This run uses the ASAP7 PDK with modified .lib files. The gates' delay, capacitance and power values were changed, so the results differ from those of the original ASAP7. The other PDK files (.lef, .gds, wire RC) are unchanged.

## config.mk

```make
export PLATFORM = asap7
export DESIGN_NAME = pwm_generator
export DESIGN_NICKNAME = d
export VERILOG_FILES = /design/src/rtl/pwm_generator.sv
export SDC_FILE = /design/constraint.sdc
export NUM_CORES = 1
export LEC_CHECK = 0
export ABC_AREA = 0
export BUFFER_PORTS_ARGS = -buffer_cell BUFx4_ASAP7_75t_R
export CAP_MARGIN = 25
export CORE_MARGIN = 1.5
export CORE_UTILIZATION = 40
export CORNER = TC
export CTS_CLUSTER_SIZE = 12
export DETAILED_ROUTE_END_ITERATION = 8
export GPL_TIMING_DRIVEN = 1
export PLACE_DENSITY_LB_ADDON = 0.2
export SETUP_SLACK_MARGIN = 40.0
export SYNTH_ARGS = -nofsm -noshare
export SYNTH_HDL_FRONTEND = slang
export SYNTH_SLANG_ARGS = --single-unit
export TC_NLDM_LIB_FILES = /design/modified/asap7sc7p5t_AO_RVT_TT_nldm_211120.lib /design/modified/asap7sc7p5t_INVBUF_RVT_TT_nldm_220122.lib /design/modified/asap7sc7p5t_OA_RVT_TT_nldm_211120.lib /design/modified/asap7sc7p5t_SIMPLE_RVT_TT_nldm_211120.lib /design/modified/asap7sc7p5t_SEQ_RVT_TT_nldm_220123.lib
```

## constraint.sdc

```tcl
# times in ps, capacitances in fF
create_clock -name CLK -period 876 [get_ports CLK]
set_input_delay 87.6 -clock CLK [delete_from_list [all_inputs] [get_ports CLK]]
set_output_delay 87.6 -clock CLK [all_outputs]
set_load 3 [all_outputs]
```

## src/rtl/pwm_generator.sv

```systemverilog
// Per-transducer PWM output stage with double-buffered edge settings.
// Settings move from pending to active only at a period boundary.
module pwm_generator #(
   parameter int WIDTH = 13
) (
   input  logic             CLK,
   input  logic             RST_N,
   input  logic             SYNC,
   input  logic             UPDATE,
   input  logic [WIDTH-1:0] CYCLE,
   input  logic [WIDTH-1:0] LEFT,
   input  logic [WIDTH-1:0] RIGHT,
   input  logic             OVER,
   output logic             PWM_OUT,
   output logic             PERIOD_START,
   output logic             PENDING
);

   logic [WIDTH-1:0] r_cnt;
   logic [WIDTH-1:0] r_cyc;
   logic [WIDTH-1:0] r_left;
   logic [WIDTH-1:0] r_right;
   logic             r_over;
   logic [WIDTH-1:0] r_p_cyc;
   logic [WIDTH-1:0] r_p_left;
   logic [WIDTH-1:0] r_p_right;
   logic             r_p_over;
   logic             r_pending;
   logic             r_pwm;
   logic             r_ps;

   logic w_en;
   logic w_last;
   logic w_bound;
   logic w_ge_left;
   logic w_lt_right;
   logic w_hi;

   assign w_en       = (r_cyc >= WIDTH'(2));
   assign w_last     = w_en && (r_cnt == (r_cyc - WIDTH'(1)));
   assign w_bound    = SYNC || !w_en || w_last;
   assign w_ge_left  = (r_cnt >= r_left);
   assign w_lt_right = (r_cnt < r_right);
   assign w_hi       = r_over ? (w_ge_left || w_lt_right)
                              : (w_ge_left && w_lt_right);

   // Period counter: restarts on sync, wrap, or while disabled.
   always_ff @(posedge CLK or negedge RST_N) begin
      if (!RST_N) begin
         r_cnt <= '0;
      end else if (w_bound) begin
         r_cnt <= '0;
      end else begin
         r_cnt <= r_cnt + WIDTH'(1);
      end
   end

   // Settings: boundary loads active (update bypasses pending), else buffer.
   always_ff @(posedge CLK or negedge RST_N) begin
      if (!RST_N) begin
         r_cyc     <= '0;
         r_left    <= '0;
         r_right   <= '0;
         r_over    <= 1'b0;
         r_p_cyc   <= '0;
         r_p_left  <= '0;
         r_p_right <= '0;
         r_p_over  <= 1'b0;
         r_pending <= 1'b0;
      end else if (w_bound) begin
         if (UPDATE) begin
            r_cyc   <= CYCLE;
            r_left  <= LEFT;
            r_right <= RIGHT;
            r_over  <= OVER;
         end else if (r_pending) begin
            r_cyc   <= r_p_cyc;
            r_left  <= r_p_left;
            r_right <= r_p_right;
            r_over  <= r_p_over;
         end
         r_pending <= 1'b0;
      end else if (UPDATE) begin
         r_p_cyc   <= CYCLE;
         r_p_left  <= LEFT;
         r_p_right <= RIGHT;
         r_p_over  <= OVER;
         r_pending <= 1'b1;
      end
   end

   // Registered compare and period marker, one clock behind the counter.
   always_ff @(posedge CLK or negedge RST_N) begin
      if (!RST_N) begin
         r_pwm <= 1'b0;
         r_ps  <= 1'b0;
      end else begin
         r_pwm <= w_en && w_hi;
         r_ps  <= w_en && (r_cnt == '0);
      end
   end

   assign PWM_OUT      = r_pwm;
   assign PERIOD_START = r_ps;
   assign PENDING      = r_pending;

endmodule

```

## asap7_excerpts/config.mk

```make
# Some lines of asap7/config.mk
# A value set with ?= is a default, which the design's own settings replace.
export DONT_USE_CELLS          = *x1p*_ASAP7* *xp*_ASAP7*
export DONT_USE_CELLS          += SDF* ICG*
export IO_PLACER_H             ?= M4
export IO_PLACER_V             ?= M5
export MIN_ROUTING_LAYER       ?= M2
export MIN_CLK_ROUTING_LAYER   ?= M4
export MAX_ROUTING_LAYER       ?= M7
```

## asap7_excerpts/tech.lef

```lef
# Some lines of asap7/lef/asap7_tech_1x_201209.lef
LAYER M1
  TYPE ROUTING ;
  DIRECTION VERTICAL ;
  PITCH 0.036 ;
  WIDTH 0.018 ;
END M1
LAYER M2
  TYPE ROUTING ;
  DIRECTION HORIZONTAL ;
  WIDTH 0.018 ;
  PITCH 0.045 0.036 ;
END M2
LAYER M3
  TYPE ROUTING ;
  DIRECTION VERTICAL ;
  PITCH 0.036 ;
  WIDTH 0.018 ;
END M3
LAYER M4
  TYPE ROUTING ;
  DIRECTION HORIZONTAL ;
  PITCH 0.048 ;
  WIDTH 0.024 ;
END M4
LAYER M5
  TYPE ROUTING ;
  DIRECTION VERTICAL ;
  PITCH 0.048 ;
  WIDTH 0.024 ;
END M5
LAYER M6
  TYPE ROUTING ;
  DIRECTION HORIZONTAL ;
  PITCH 0.064 ;
  WIDTH 0.032 ;
END M6
LAYER M7
  TYPE ROUTING ;
  DIRECTION VERTICAL ;
  PITCH 0.064 ;
  WIDTH 0.032 ;
  TYPE ROUTING ;
  DIRECTION VERTICAL ;
END M7
# Some lines of asap7/lef/asap7sc7p5t_28_R_1x_220121a.lef
SITE asap7sc7p5t
  CLASS CORE ;
  SIZE 0.054 BY 0.270 ;
END asap7sc7p5t
```

## asap7_excerpts/setRC.tcl

```tcl
# Some lines of asap7/setRC.tcl
# Resistance in kohm and capacitance in fF, per um of wire. Final timing uses extracted values instead.
set_layer_rc -layer M2 -resistance 4.62311E-02 -capacitance 1.84542E-01
set_layer_rc -layer M3 -resistance 3.63251E-02 -capacitance 1.53955E-01
set_layer_rc -layer M4 -resistance 2.03083E-02 -capacitance 1.89434E-01
set_layer_rc -layer M5 -resistance 1.93005E-02 -capacitance 1.71593E-01
set_layer_rc -layer M6 -resistance 1.18619E-02 -capacitance 1.76146E-01
set_layer_rc -layer M7 -resistance 1.25311E-02 -capacitance 1.47030E-01
set_wire_rc -signal -resistance 3.23151E-02 -capacitance 1.73323E-01
set_wire_rc -clock -resistance 5.13971E-02 -capacitance 1.44549E-01
```

## asap7_excerpts/modified/cells.lib

```liberty
/* Modified .lib (not the original ASAP7 values) */
/* Excerpt of the modified library that the flow read. It holds, for a selection of cell families,
   the type with the most instances after synthesis. It also covers part of the worst setup path
   after synthesis. Some of that path's arcs have their delay table, with only the index points near
   the path's slews and loads. Where several tables fit an arc's edges, the slowest sets its delay;
   tables that set no delay on this path are left out. Further tables are examples, with their first
   few index points only. All files have the units and conditions of the first. Other cells,
   attributes and tables are omitted. */
/* /design/modified/asap7sc7p5t_AO_RVT_TT_nldm_211120.lib (modified) */
library (asap7sc7p5t_AO_RVT_TT_nldm_211120) {
  delay_model : table_lookup;
  capacitive_load_unit (1,ff);
  leakage_power_unit : "1pW";
  time_unit : "1ps";
  voltage_unit : "1V";
  input_threshold_pct_fall : 50;
  input_threshold_pct_rise : 50;
  nom_voltage : 0.7;
  output_threshold_pct_fall : 50;
  output_threshold_pct_rise : 50;
  slew_lower_threshold_pct_fall : 10;
  slew_lower_threshold_pct_rise : 10;
  slew_upper_threshold_pct_fall : 90;
  slew_upper_threshold_pct_rise : 90;
  lu_table_template (delay_template_7x7_x1) {
    variable_1 : input_net_transition;
    variable_2 : total_output_net_capacitance;
  }
  power_lut_template (power_template_7x7_x1) {
    variable_1 : input_transition_time;
    variable_2 : total_output_net_capacitance;
  }
  cell (AOI22x1_ASAP7_75t_R) {
    area : 0.1458;
    leakage_power () {
      value : 276.857;
    }
    pin (Y) {
      direction : output;
      function : "(!A1 * !B1) + (!A1 * !B2) + (!A2 * !B1) + (!A2 * !B2)";
      timing () {
        related_pin : "A2";
        timing_sense : negative_unate;
        timing_type : combinational;
        when : "(A1 * !B1 * B2)";
        cell_rise (delay_template_7x7_x1) {
          index_1 ("10, 20, 40");
          index_2 ("0.72, 1.44, 2.88");
          values ( \
            "16.8258, 20.7013, 28.1726", \
            "20.897, 24.7569, 32.3059", \
            "26.9492, 32.1027, 40.9258" \
          );
        }
      }
      internal_power () {
        related_pin : "B2";
        when : "(!A1 * !A2 * B1)";
        rise_power (power_template_7x7_x1) {
          index_1 ("5, 10, 20");
          index_2 ("0.72, 1.44");
          values ( \
            "0.640025, 0.646064", \
            "0.627709, 0.635183", \
            "0.616874, 0.623126" \
          );
        }
      }
    }
    pin (A1) {
      direction : input;
      capacitance : 1.34977;
    }
    pin (A2) {
      direction : input;
      capacitance : 1.51889;
    }
    pin (B1) {
      direction : input;
      capacitance : 1.23159;
    }
    pin (B2) {
      direction : input;
      capacitance : 1.4129;
    }
  }
}
/* /design/modified/asap7sc7p5t_INVBUF_RVT_TT_nldm_220122.lib (modified) */
library (asap7sc7p5t_INVBUF_RVT_TT_nldm_211120) {
  lu_table_template (delay_template_7x7_x1) {
    variable_1 : input_net_transition;
    variable_2 : total_output_net_capacitance;
  }
  cell (BUFx2_ASAP7_75t_R) {
    area : 0.0729;
    leakage_power () {
      value : 335.608;
    }
    pin (Y) {
      direction : output;
      function : "A";
    }
    pin (A) {
      direction : input;
      capacitance : 0.609078;
    }
  }
  cell (BUFx3_ASAP7_75t_R) {
    area : 0.08748;
    pin (Y) {
      direction : output;
      function : "A";
      timing () {
        related_pin : "A";
        timing_sense : positive_unate;
        timing_type : combinational;
        cell_rise (delay_template_7x7_x1) {
          index_1 ("10, 20");
          index_2 ("2.88, 5.76, 11.52");
          values ( \
            "20.6733, 25.1451, 33.503", \
            "24.1368, 28.5787, 36.8469" \
          );
        }
      }
    }
    pin (A) {
      direction : input;
      capacitance : 0.717733;
    }
  }
  cell (INVx1_ASAP7_75t_R) {
    area : 0.04374;
    leakage_power () {
      value : 71.1107;
    }
    pin (Y) {
      direction : output;
      function : "!A";
      timing () {
        related_pin : "A";
        timing_sense : negative_unate;
        timing_type : combinational;
        cell_rise (delay_template_7x7_x1) {
          index_1 ("5, 10");
          index_2 ("0.72, 1.44");
          values ( \
            "10.2917, 14.6635", \
            "12.962, 17.3077" \
          );
        }
      }
    }
    pin (A) {
      direction : input;
      capacitance : 0.719116;
    }
  }
}
/* /design/modified/asap7sc7p5t_OA_RVT_TT_nldm_211120.lib (modified) */
library (asap7sc7p5t_OA_RVT_TT_nldm_211120) {
  lu_table_template (delay_template_7x7_x1) {
    variable_1 : input_net_transition;
    variable_2 : total_output_net_capacitance;
  }
  cell (OA211x2_ASAP7_75t_R) {
    area : 0.11664;
    leakage_power () {
      value : 190.135;
    }
    pin (Y) {
      direction : output;
      function : "(A1 * B * C) + (A2 * B * C)";
      timing () {
        related_pin : "A1";
        timing_sense : positive_unate;
        timing_type : combinational;
        cell_rise (delay_template_7x7_x1) {
          index_1 ("5, 10, 20");
          index_2 ("1.44, 2.88, 5.76");
          values ( \
            "34.9059, 40.461, 49.7358", \
            "36.7755, 42.3376, 51.6014", \
            "40.8822, 46.4242, 55.6607" \
          );
        }
      }
    }
    pin (A1) {
      direction : input;
      capacitance : 0.575949;
    }
    pin (A2) {
      direction : input;
      capacitance : 0.609951;
    }
    pin (B) {
      direction : input;
      capacitance : 0.464698;
    }
    pin (C) {
      direction : input;
      capacitance : 0.477256;
    }
  }
}
/* /design/modified/asap7sc7p5t_SIMPLE_RVT_TT_nldm_211120.lib (modified) */
library (asap7sc7p5t_SIMPLE_RVT_TT_nldm_211120) {
  lu_table_template (delay_template_7x7_x1) {
    variable_1 : input_net_transition;
    variable_2 : total_output_net_capacitance;
  }
  power_lut_template (power_template_7x7_x1) {
    variable_1 : input_transition_time;
    variable_2 : total_output_net_capacitance;
  }
  cell (AND3x1_ASAP7_75t_R) {
    area : 0.08748;
    leakage_power () {
      value : 254.923;
    }
    pin (Y) {
      direction : output;
      function : "(A * B * C)";
    }
    pin (A) {
      direction : input;
      capacitance : 0.589755;
    }
    pin (B) {
      direction : input;
      capacitance : 0.553015;
    }
    pin (C) {
      direction : input;
      capacitance : 0.55229;
    }
  }
  cell (AND5x1_ASAP7_75t_R) {
    area : 0.11664;
    pin (Y) {
      direction : output;
      function : "(A * B * C * D * E)";
      timing () {
        related_pin : "D";
        timing_sense : positive_unate;
        timing_type : combinational;
        cell_rise (delay_template_7x7_x1) {
          index_1 ("10, 20, 40, 80, 160");
          index_2 ("5.76, 11.52");
          values ( \
            "84.5122, 116.984", \
            "86.9989, 119.486", \
            "91.2456, 123.728", \
            "98.1014, 130.782", \
            "108.302, 141.16" \
          );
        }
      }
    }
    pin (A) {
      direction : input;
      capacitance : 0.515454;
    }
    pin (B) {
      direction : input;
      capacitance : 0.467662;
    }
    pin (C) {
      direction : input;
      capacitance : 0.466734;
    }
    pin (D) {
      direction : input;
      capacitance : 0.468173;
    }
    pin (E) {
      direction : input;
      capacitance : 0.505024;
    }
  }
  cell (MAJx2_ASAP7_75t_R) {
    area : 0.13122;
    leakage_power () {
      value : 503.401;
    }
    pin (Y) {
      direction : output;
      function : "(A * B) + (A * C) + (B * C)";
      timing () {
        related_pin : "A";
        timing_sense : positive_unate;
        timing_type : combinational;
        cell_rise (delay_template_7x7_x1) {
          index_1 ("5, 10, 20");
          index_2 ("1.44, 2.88");
          values ( \
            "25.0775, 29.5274", \
            "26.7845, 31.2256", \
            "30.5278, 34.9515" \
          );
        }
      }
    }
    pin (A) {
      direction : input;
      capacitance : 0.537856;
    }
    pin (B) {
      direction : input;
      capacitance : 1.01494;
    }
    pin (C) {
      direction : input;
      capacitance : 0.863109;
    }
  }
  cell (NAND2x1_ASAP7_75t_R) {
    area : 0.08748;
    leakage_power () {
      value : 163.312;
    }
    pin (Y) {
      direction : output;
      function : "(!A) + (!B)";
      internal_power () {
        related_pin : "B";
        rise_power (power_template_7x7_x1) {
          index_1 ("5, 10, 20");
          index_2 ("0.72, 1.44, 2.88");
          values ( \
            "0.205529, 0.213704, 0.220326", \
            "0.197443, 0.203849, 0.211258", \
            "0.189444, 0.194318, 0.201701" \
          );
        }
      }
    }
    pin (A) {
      direction : input;
      capacitance : 0.950576;
    }
    pin (B) {
      direction : input;
      capacitance : 0.950718;
    }
  }
  cell (NAND2x2_ASAP7_75t_R) {
    area : 0.1458;
    pin (Y) {
      direction : output;
      function : "(!A) + (!B)";
      timing () {
        related_pin : "A";
        timing_sense : negative_unate;
        timing_type : combinational;
        cell_fall (delay_template_7x7_x1) {
          index_1 ("20, 40");
          index_2 ("2.88, 5.76, 11.52");
          values ( \
            "14.8591, 19.9812, 29.4538", \
            "18.4476, 24.4693, 34.9049" \
          );
        }
      }
    }
    pin (A) {
      direction : input;
      capacitance : 1.84517;
    }
    pin (B) {
      direction : input;
      capacitance : 1.95794;
    }
  }
  cell (NOR2x1_ASAP7_75t_R) {
    area : 0.08748;
    leakage_power () {
      value : 201.054;
    }
    pin (Y) {
      direction : output;
      function : "(!A * !B)";
      timing () {
        related_pin : "A";
        timing_sense : negative_unate;
        timing_type : combinational;
        cell_rise (delay_template_7x7_x1) {
          index_1 ("5, 10, 20");
          index_2 ("0.72, 1.44, 2.88");
          values ( \
            "9.59102, 12.4904, 18.2021", \
            "11.1448, 14.0671, 19.8085", \
            "13.6119, 16.8636, 22.6358" \
          );
        }
      }
    }
    pin (A) {
      direction : input;
      capacitance : 1.28174;
    }
    pin (B) {
      direction : input;
      capacitance : 1.30199;
    }
  }
  cell (OR2x2_ASAP7_75t_R) {
    area : 0.08748;
    leakage_power () {
      value : 226.781;
    }
    pin (Y) {
      direction : output;
      function : "(A) + (B)";
      timing () {
        related_pin : "A";
        timing_sense : positive_unate;
        timing_type : combinational;
        cell_rise (delay_template_7x7_x1) {
          index_1 ("5, 10, 20");
          index_2 ("1.44, 2.88, 5.76");
          values ( \
            "18.1294, 21.4352, 27.3488", \
            "19.858, 23.1794, 29.0957", \
            "23.1576, 26.4361, 32.35" \
          );
        }
      }
    }
    pin (A) {
      direction : input;
      capacitance : 0.50165;
    }
    pin (B) {
      direction : input;
      capacitance : 0.515556;
    }
  }
  cell (TIEHIx1_ASAP7_75t_R) {
    area : 0.04374;
    leakage_power () {
      value : 1.80628;
    }
    pin (H) {
      direction : output;
      function : "1";
    }
  }
  cell (XNOR2x1_ASAP7_75t_R) {
    area : 0.17496;
    pin (Y) {
      direction : output;
      function : "(A * B) + (!A * !B)";
      timing () {
        related_pin : "B";
        timing_sense : positive_unate;
        timing_type : combinational;
        when : "A";
        cell_rise (delay_template_7x7_x1) {
          index_1 ("20, 40");
          index_2 ("0.72, 1.44");
          values ( \
            "33.5583, 36.5405", \
            "39.0456, 42.1586" \
          );
        }
      }
    }
    pin (A) {
      direction : input;
      capacitance : 1.64112;
    }
    pin (B) {
      direction : input;
      capacitance : 1.63766;
    }
  }
  cell (XNOR2x2_ASAP7_75t_R) {
    area : 0.16038;
    leakage_power () {
      value : 406.844;
    }
    pin (Y) {
      direction : output;
      function : "(A * B) + (!A * !B)";
    }
    pin (A) {
      direction : input;
      capacitance : 1.05047;
    }
    pin (B) {
      direction : input;
      capacitance : 1.01558;
    }
  }
}
/* /design/modified/asap7sc7p5t_SEQ_RVT_TT_nldm_220123.lib (modified) */
library (asap7sc7p5t_SEQ_RVT_TT_nldm_220123) {
  lu_table_template (delay_template_7x7) {
    variable_1 : input_net_transition;
    variable_2 : total_output_net_capacitance;
  }
  power_lut_template (passive_power_template_7x1) {
    variable_1 : input_transition_time;
  }
  cell (DFFASRHQNx1_ASAP7_75t_R) {
    area : 0.37908;
    leakage_power () {
      value : 360.694;
    }
    pin (QN) {
      direction : output;
      function : "IQN";
      timing () {
        related_pin : "CLK";
        timing_sense : non_unate;
        timing_type : rising_edge;
        cell_rise (delay_template_7x7) {
          index_1 ("5, 10");
          index_2 ("2.88, 5.76");
          values ( \
            "97.5024, 118.663", \
            "100.096, 121.258" \
          );
        }
      }
    }
    pin (CLK) {
      direction : input;
      capacitance : 0.634172;
      internal_power () {
        when : "(!D * !RESETN * !SETN * !QN)";
        rise_power (passive_power_template_7x1) {
          index_1 ("5, 10");
          values ( \
            "0.403191, 0.398803" \
          );
        }
      }
    }
    pin (D) {
      direction : input;
      capacitance : 0.7695;
    }
    pin (RESETN) {
      direction : input;
      capacitance : 1.01351;
    }
    pin (SETN) {
      direction : input;
      capacitance : 1.47885;
    }
    ff (IQN,IQNN) {
      clear : "!SETN";
      clocked_on : "CLK";
      next_state : "!D";
      preset : "!RESETN";
    }
  }
}
```

Results with the modified .lib:
# ---- After elaboration in Yosys (flattened, before gate mapping)
# Cells that the tools add are included.
# Widths: inputs -> output; s select.
dict set report word_totals {
  reg_bits 96
  inputBits 44
  out_inout_bits 3
  wordCells 44
}
dict set report classes {
  addsub 2
  n_lt_le_gt_ge 3
  n_eq_ne 1
  mux 12
  bitwise 1
  reduce_logical 13
}
# op n
set op_table {}
lappend op_table {{$mux 13} 7}
lappend op_table {{$add 13x1->13 const B} 1}
lappend op_table {{$eq 13x13->1} 1}
lappend op_table {{$ge 13x13->1} 1}
lappend op_table {{$ge 13x2->1 const B} 1}
lappend op_table {{$logic_not 13->1} 1}
lappend op_table {{$lt 13x13->1} 1}
lappend op_table {{$sub 13x1->13 const B} 1}
lappend op_table {{$mux 1} 5}
lappend op_table {{$logic_and 1x1->1} 4}
lappend op_table {{$reduce_and 2->1} 2}
lappend op_table {{$reduce_bool 2->1} 2}
lappend op_table {{$logic_or 1x1->1} 3}
lappend op_table {{$logic_not 1->1} 1}
lappend op_table {{$not 1->1} 1}

# ---- Logic depth before layout (Yosys ltp)
dict set report logic_depth {
  ltp_word 6
  depth_mapped 10
  depth_no_buf 7
}

# ---- Worst setup path after synthesis
# Ideal clock, no wire load.
dict set report synth_path {
  path_kind {reg-to-reg}
  start {reg r_cyc[4]}
  end {reg r_cyc[4]}
  setup_time_ps 34.5
  t_arrival_ps 515.6
  required_time_ps 841.5
  setup_slack_ps 325.9
  path_stages_with_launch 10
  path_buffers 2
  period_less_slack_ps 550.1
  cell_sequence {DFFASRHQNx1 -> AND4x2 -> AND5x1 -> XNOR2x1 -> AND5x1 -> AO21x1 -> BUFx3 -> NAND2x2 -> BUFx4f -> AOI22x1}
}
dict set report synth_between {
  elab_chain_cells 5
  elab_cells_between_ends 8
  cone_classes {add/sub (1); order compare (1); eq/ne (1); reduce/logical (5)}
}
# element line_no
set synth_lines {}
lappend synth_lines {{from (decl)} 20} ;# logic [WIDTH-1:0] r_cyc;
lappend synth_lines {{from (signal assigned)} 77} ;# r_cyc <= r_p_cyc;
lappend synth_lines {{$sub 13x1->13 or $ge 13x2->1 (tied branches)} {40, 39}}
lappend synth_lines {{$eq 13x13->1 or $logic_not 1->1 (tied branches)} {40, 41}}
lappend synth_lines {{$logic_and 1x1->1 or $logic_or 1x1->1 (tied branches)} {40, 41}}
lappend synth_lines {{$logic_or 1x1->1 *} 41} ;# assign w_bound = SYNC || !w_en || w_last;
lappend synth_lines {{$reduce_and 2->1 (no line) *} -}
# Every way passes the cells marked *; elsewhere a longest branch is shown, timed or not.
# A chain may end at the register's enable or synchronous reset.

# ---- Worst setup path in the final report
dict set report layout_path {
  start {reg r_cyc[4]}
  end {reg r_pending, in the netlist PENDING}
}
dict set report layout_between {
  elab_chain_cells 5
  elab_cells_between_ends 9
  cone_classes {add/sub (1); order compare (1); eq/ne (1); mux (1); reduce/logical (5)}
}
# element line_no
set layout_lines {}
lappend layout_lines {{$sub 13x1->13 or $ge 13x2->1 (tied branches)} {40, 39}}
lappend layout_lines {{$eq 13x13->1 or $logic_not 1->1 (tied branches)} {40, 41}}
lappend layout_lines {{$logic_and 1x1->1 or $logic_or 1x1->1 (tied branches)} {40, 41}}
lappend layout_lines {{$logic_or 1x1->1 *} 41}
lappend layout_lines {{$mux 1 or $reduce_bool 2->1 (tied branches)} -}
lappend layout_lines {{to (signal assigned)} 69} ;# r_pending <= 1'b0;
lappend layout_lines {{to (signal assigned)} 82} ;# r_pending <= 1'b0;
lappend layout_lines {{to (signal assigned)} 88} ;# r_pending <= 1'b1;
lappend layout_lines {{to (decl)} 28} ;# logic r_pending;
# Marked as above.

# ---- Cells and area after synthesis, for the excerpt's cell types
# cell n total_area_um2
set synth_cells_by_type {}
lappend synth_cells_by_type {DFFASRHQNx1 96 36.392}
lappend synth_cells_by_type {NAND2x1 92 8.048}
lappend synth_cells_by_type {OA211x2 43 5.016}
lappend synth_cells_by_type {AOI22x1 40 5.832}
lappend synth_cells_by_type {INVx1 28 1.225}
lappend synth_cells_by_type {BUFx2 25 1.822}
lappend synth_cells_by_type {AND3x1 15 1.312}
lappend synth_cells_by_type {XNOR2x2 13 2.085}
lappend synth_cells_by_type {OR2x2 7 0.612}
lappend synth_cells_by_type {MAJx2 6 0.787}
lappend synth_cells_by_type {BUFx3 6 0.525}
lappend synth_cells_by_type {NOR2x1 6 0.525}
lappend synth_cells_by_type {AND5x1 4 0.467}
lappend synth_cells_by_type {XNOR2x1 1 0.175}
lappend synth_cells_by_type {NAND2x2 1 0.146}
lappend synth_cells_by_type {TIEHIx1 1 0.044}
lappend synth_cells_by_type {{other types (26)} 119 14.216}
lappend synth_cells_by_type {{all cells} 503 79.228}

# ---- Cell delays on the worst setup path before layout
# Ideal clock, no wire load.
dict set report synth_launch {
  path_kind {reg-to-reg}
  launch_clock_arrival_ps 0.0
}
# cell arc edge_in_out input_transition_ps fanout output_load_fF cell_delay_ps out_arrival_ps
set synth_arcs {}
lappend synth_arcs {DFFASRHQNx1 {CLK -> QN} {rise -> rise} 0.0 7 5.39 113.3 113.3}
lappend synth_arcs {AND4x2 {B -> Y} {rise -> rise} 90.2 6 4.10 82.1 195.4}
lappend synth_arcs {AND5x1 {D -> Y} {rise -> rise} 41.6 1 1.63 68.2 263.6}
lappend synth_arcs {XNOR2x1 {B -> Y} {rise -> rise} 35.3 1 0.47 36.7 300.3}
lappend synth_arcs {AND5x1 {D -> Y} {rise -> rise} 22.4 2 1.78 65.1 365.4}
lappend synth_arcs {AO21x1 {A2 -> Y} {rise -> rise} 35.4 1 0.72 31.8 397.2}
lappend synth_arcs {BUFx3 {A -> Y} {rise -> rise} 15.3 9 8.30 30.6 427.8}
lappend synth_arcs {NAND2x2 {A -> Y} {rise -> fall} 30.1 4 5.26 21.3 449.1}
lappend synth_arcs {BUFx4f {A -> Y} {fall -> fall} 35.5 10 15.19 41.6 490.7}
lappend synth_arcs {AOI22x1 {A2 -> Y} {fall -> rise} 32.2 1 0.77 24.9 515.6}
dict set report synth_capture {
  t_arrival_ps 515.6
  required_time_ps 841.5
  setup_slack_ps 325.9
}

Results with the modified .lib:
==> results.md <==
| Step | Metric | This run |
|:---|:---|:---|
| status | Result of the run | finished with violations |
| status | Failing checks | hold timing |
| power | Static leakage | 0.101 uW |
| route | First-pass detailed-route iteration total | 4 |
| placement | Placed cells | 719 |
| critical path | Kind of critical path | reg -> reg |
| critical path | Most common cell type on the critical path | AND5x1 |
| power | Pwr Density | 4400 mW/mm2 |
| run | Number of max-capacitance violations reported | 0 |
| synthesis | Summed instance area of the synthesized netlist | 79.2 um2 |
| grt | Global Route Usage Sum | 6.78% |
| placement | Routability congestion estimate | 0.547 |
| clocking | TritonCTS clock tree | done |
| cells and area | Final Util | 47.6% |
| clocking | Clock buffers created by TritonCTS | 9 |
| route | Number of vias in the routed layout | 5,348 |
| clocking | Root cell of the clock tree | BUFx4 |
| grt | Pin count of the biggest net entering global routing | 58 |
| cells and area | Share of post-route cells with drive strength above 1 | 34.0% |
| grt | Total congestion overflow after global routing | 0 |
| sta | Transition time of the tightest slew-check pin | 244 ps |
| synthesis | Sequential-to-total area share from yosys stat | 45.9% |
| placement | Post-Place Setup Slack | 125 ps |
| synthesis | Number of distinct library cell variants in the gate-level netlist after synthesis | 42 |
| die | Floorplan die width | 17.1 um |
| cells and area | Filler instances | 941 |
| die | Core Box Area | 193 um2 |
| hold path | Tightest Hold Check Type | in -> async |
| route | Number of design-rule violations left by the first detailed-router iteration | 139 |
| sta | Hold slack | -1.10 ps |
| die | Count of boundary I/O pins | 47 |
| sta | Crit share post-route | 76.4% |
| cells and area | Final #Nets | 673 |
| route | Detail Route M3 WL | 775 um |
| sta | Final Hold Violating Endpoints | 1 |
| route | Via density per instance | 7.28 |
| critical path | Ordered list of cells on the worst path | AND4x2, AND5x1, XNOR2x1, AND5x1, AO21x2, BUFx3, INVx1, AND2x2 |
| synthesis | Commonest cells in the netlist | DFFASRHQNx1 (96), NAND2x1 (92), OA211x2 (43) |
| synthesis | Most common cell in the netlist | DFFASRHQNx1 |
| sta | FMAX | 1.49 GHz |
| critical path | Endpoint kind of the worst setup timing path | register |
| placement | Detailed-placement wirelength estimate | 1100 um |
| placement | Input/output buffers | 46 |
| sta | RSZ-0062 raised after global routing | false |
| sta | Finish-stage setup viols | 0 |
| synthesis | Synthesis-stage register bit count | 96 |
| synthesis | Synth Warn # | 1 |
| die | Total number of placement rows | 51 |
| synthesis | Prevailing post-synth register cell | DFFASRHQNx1 |
| synthesis | Cell type with the largest total area after synthesis | DFFASRHQNx1 |
| synthesis | Async set or reset register ratio after synthesis | 100% |
| route | Routed wire length per instance | 2.16 um |
| clocking | Post-cts resize count | 0 |
| grt | Number of global-route vias before repair | 4,949 |
| cells and area | Synth-to-layout area growth | 16.3% |
| power | Proportion of power drawn by the clock network | 24.3% |
| clocking | Clock H-tree levels | 3 |
| critical path | Arrival time of the worst setup path | 743 ps |
| power | Share of power burned in registers | 52.7% |
| critical path | Endpoint required time on the critical path | 949 ps |
| critical path | Maximum cell stage delay along the critical path | 134 ps |
| clocking | Hold-fix buffers at CTS | 0 |
| critical path | Launching element type of the critical path | register |
| synthesis | Number of instances in the synthesized netlist | 503 |
| critical path | Critical Path Fanout Max | 21 |
| cells and area | Number of non-filler instances in the completed layout | 735 |
| critical path | Slowest stage cell on the critical path | DFFASRHQNx1 |
| sta | Summed negative setup slack over all endpoints | 0 ps |
| power | Logic pwr share | 23.1% |
| synthesis | Share of the synthesized area in the top cell type | 45.9% |
| clocking | Buffers inserted during post-CTS setup optimization | 0 |
| power | Worst voltage drop across the vdd grid | 1.16 mV |
| die | Full die area | 291 um2 |
| power | Cell Int Power | 289 uW |
| route | Routed wire length | 1590 um |
| clocking | Clock transition at the registers of the reported paths | 38 ps |
| sta | Fin crit period | 670 ps |
| synthesis | Biggest area contributors in the synthesized netlist | DFFASRHQNx1 (46%), NAND2x1 (10%), AOI22x1 (7.4%) |
| route | M2 layer wirelength in the final routing | 631 um |
| sta | Setup slack of the critical path after layout | 206 ps |
| clocking | Clk sink count | 96 |
| clocking | Clock latency reported for the late side of the worst-skew pair | 77 ps |
| route | M4 Wirelength | 131 um |
| die | Initial core utilization | 41.0% |
| power | Switching share of total power | 28.6% |
| power | Power dissipated by switching net loads | 116 uW |
| die | Die boundary height | 17.1 um |
| sta | Rel. slew slack | 23.7% |
| route | Total DRC errors in the routed layout | 0 |
| synthesis | Mapped Avg Cell Area | 0.158 um2 |
| sta | Post-Route Skew | 7.34 ps |
| grt | Wire length of the first global-routing pass | 2530 um |
| clocking | Deepest clock path buffer count | 2 |
| route | Post-detailed-route count of antenna-violating nets | 0 |
| sta | Final-report max-slew violation count | 0 |
| cells and area | Antenna diodes | 0 |
-- layout by cell type, fill, tap and decap left out, types with 2 or more instances in the layout --
cell,instances
DFFASRHQNx1,96
TIEHIx1,96
NAND2x1,92
BUFx4,57
OA211x2,43
AOI22x1,40
OA21x2,40
INVx1,28
AND3x1,15
XNOR2x2,13
AND4x1,12
XOR2x2,12
AO22x1,8
AND2x2,7
OR2x2,7
OR3x1,7
OA22x2,6
NOR2x1,6
MAJx2,6
BUFx3,6
AO21x1,4
AND5x1,4
OA222x2,2
AO22x2,2
BUFx16f,2
CKINVDCx5p33,2
BUFx24,2
-- through the flow --
step / instance area, um2 / power, uW / hold WS (ps)
detailed placement: 89.3 / 312 / 94.1
CTS: 91.7 / 407 / 5.66
global placement: 88.8 / 311 / 92.1
global route: 92.1 / 416 / 0.385
finish: 92.1 / 405 / -1.10
floorplan: 83.4 / 294 / 55.9
-- cell type report --
| type | instances | area, um2 | share of cell area [%] |
|---|---|---|---|
| tie cells | 96 | 4.20 | 4.56 |
| multi-input cells | 343 | 38.7 | 42.0 |
| clock inverters | 2 | 0.642 | 0.696 |
| repair buffers | 55 | 6.24 | 6.77 |
| flip-flops and latches | 96 | 36.4 | 39.5 |
| clock buffers | 13 | 1.76 | 1.92 |
| well taps | 102 | 2.97 | 3.23 |
| inverters | 28 | 1.22 | 1.33 |
-- critical path, delay by kind of cell (launching register included) --
| family | cells | cell delay (ps) |
|---|---|---|
| and+or+nand+nor | 4 | 289 |
| buffers and inverters | 2 | 159 |
| DFF | 1 | 134 |
| AOI/OAI and AO/OA | 1 | 43 |
| xor gates and xnor gates | 1 | 37 |
-- metal layers --
layer | GRT usage (%) | share of wire [%] | vias to the layer above
M1 | - | - | 1947
M2 | 16.2 | 40 | 3085
M3 | 12.8 | 49 | 273
M4 | 2.26 | 8.2 | 43
M5 | 2.03 | 3.2 | 0
M6 | 0 | 0 | 0
M7 | 0 | 0 | -
-- path summary, 6_finish.rpt --
kind	start	endpoint	depth (start not counted)	slack, ps
max in group asynchronous	RST_N	r_p_left[7]	3	661
setup reg to reg	r_cyc[4]	PENDING	8	206
hold reg to reg	r_over	r_over	1	91
setup / recovery	r_cyc[4]	PENDING	8	206
min in group CLK	RIGHT[0]	r_p_right[0]	2	35
hold / removal	RST_N	r_p_right[0]	1	-1
-- sequential cells by signal (all words and copies together), names as in the netlist, 13 cells and up --
register,count
r_cnt,13
r_cyc,13
r_left,13
r_p_cyc,13
r_p_left,13
r_p_right,13
r_right,13
-- kinds of logic after synthesis --
kind of cell | Yosys count | synth area share [%]
AOI/OAI and AO/OA | 155 | 24.5
adders and majority gates | 6 | 0.994
and+or+nand+nor | 156 | 18.0
DFF | 96 | 45.9
buffers and inverters | 63 | 5.21
xor gates and xnor gates | 26 | 5.28
other | 1 | 0.0552
-- power by group through the flow --
stage / clock network, uW / logic [uW] / registers, uW
after floorplan: 0 / 78.7 / 216
after global placement: 0 / 91.6 / 219
after detailed placement: 0 / 92.9 / 219
after CTS: 100 / 93.1 / 214
after global routing: 104 / 97.5 / 215
final: 98.4 / 93.6 / 214
(Power assumes the default switching activity.)
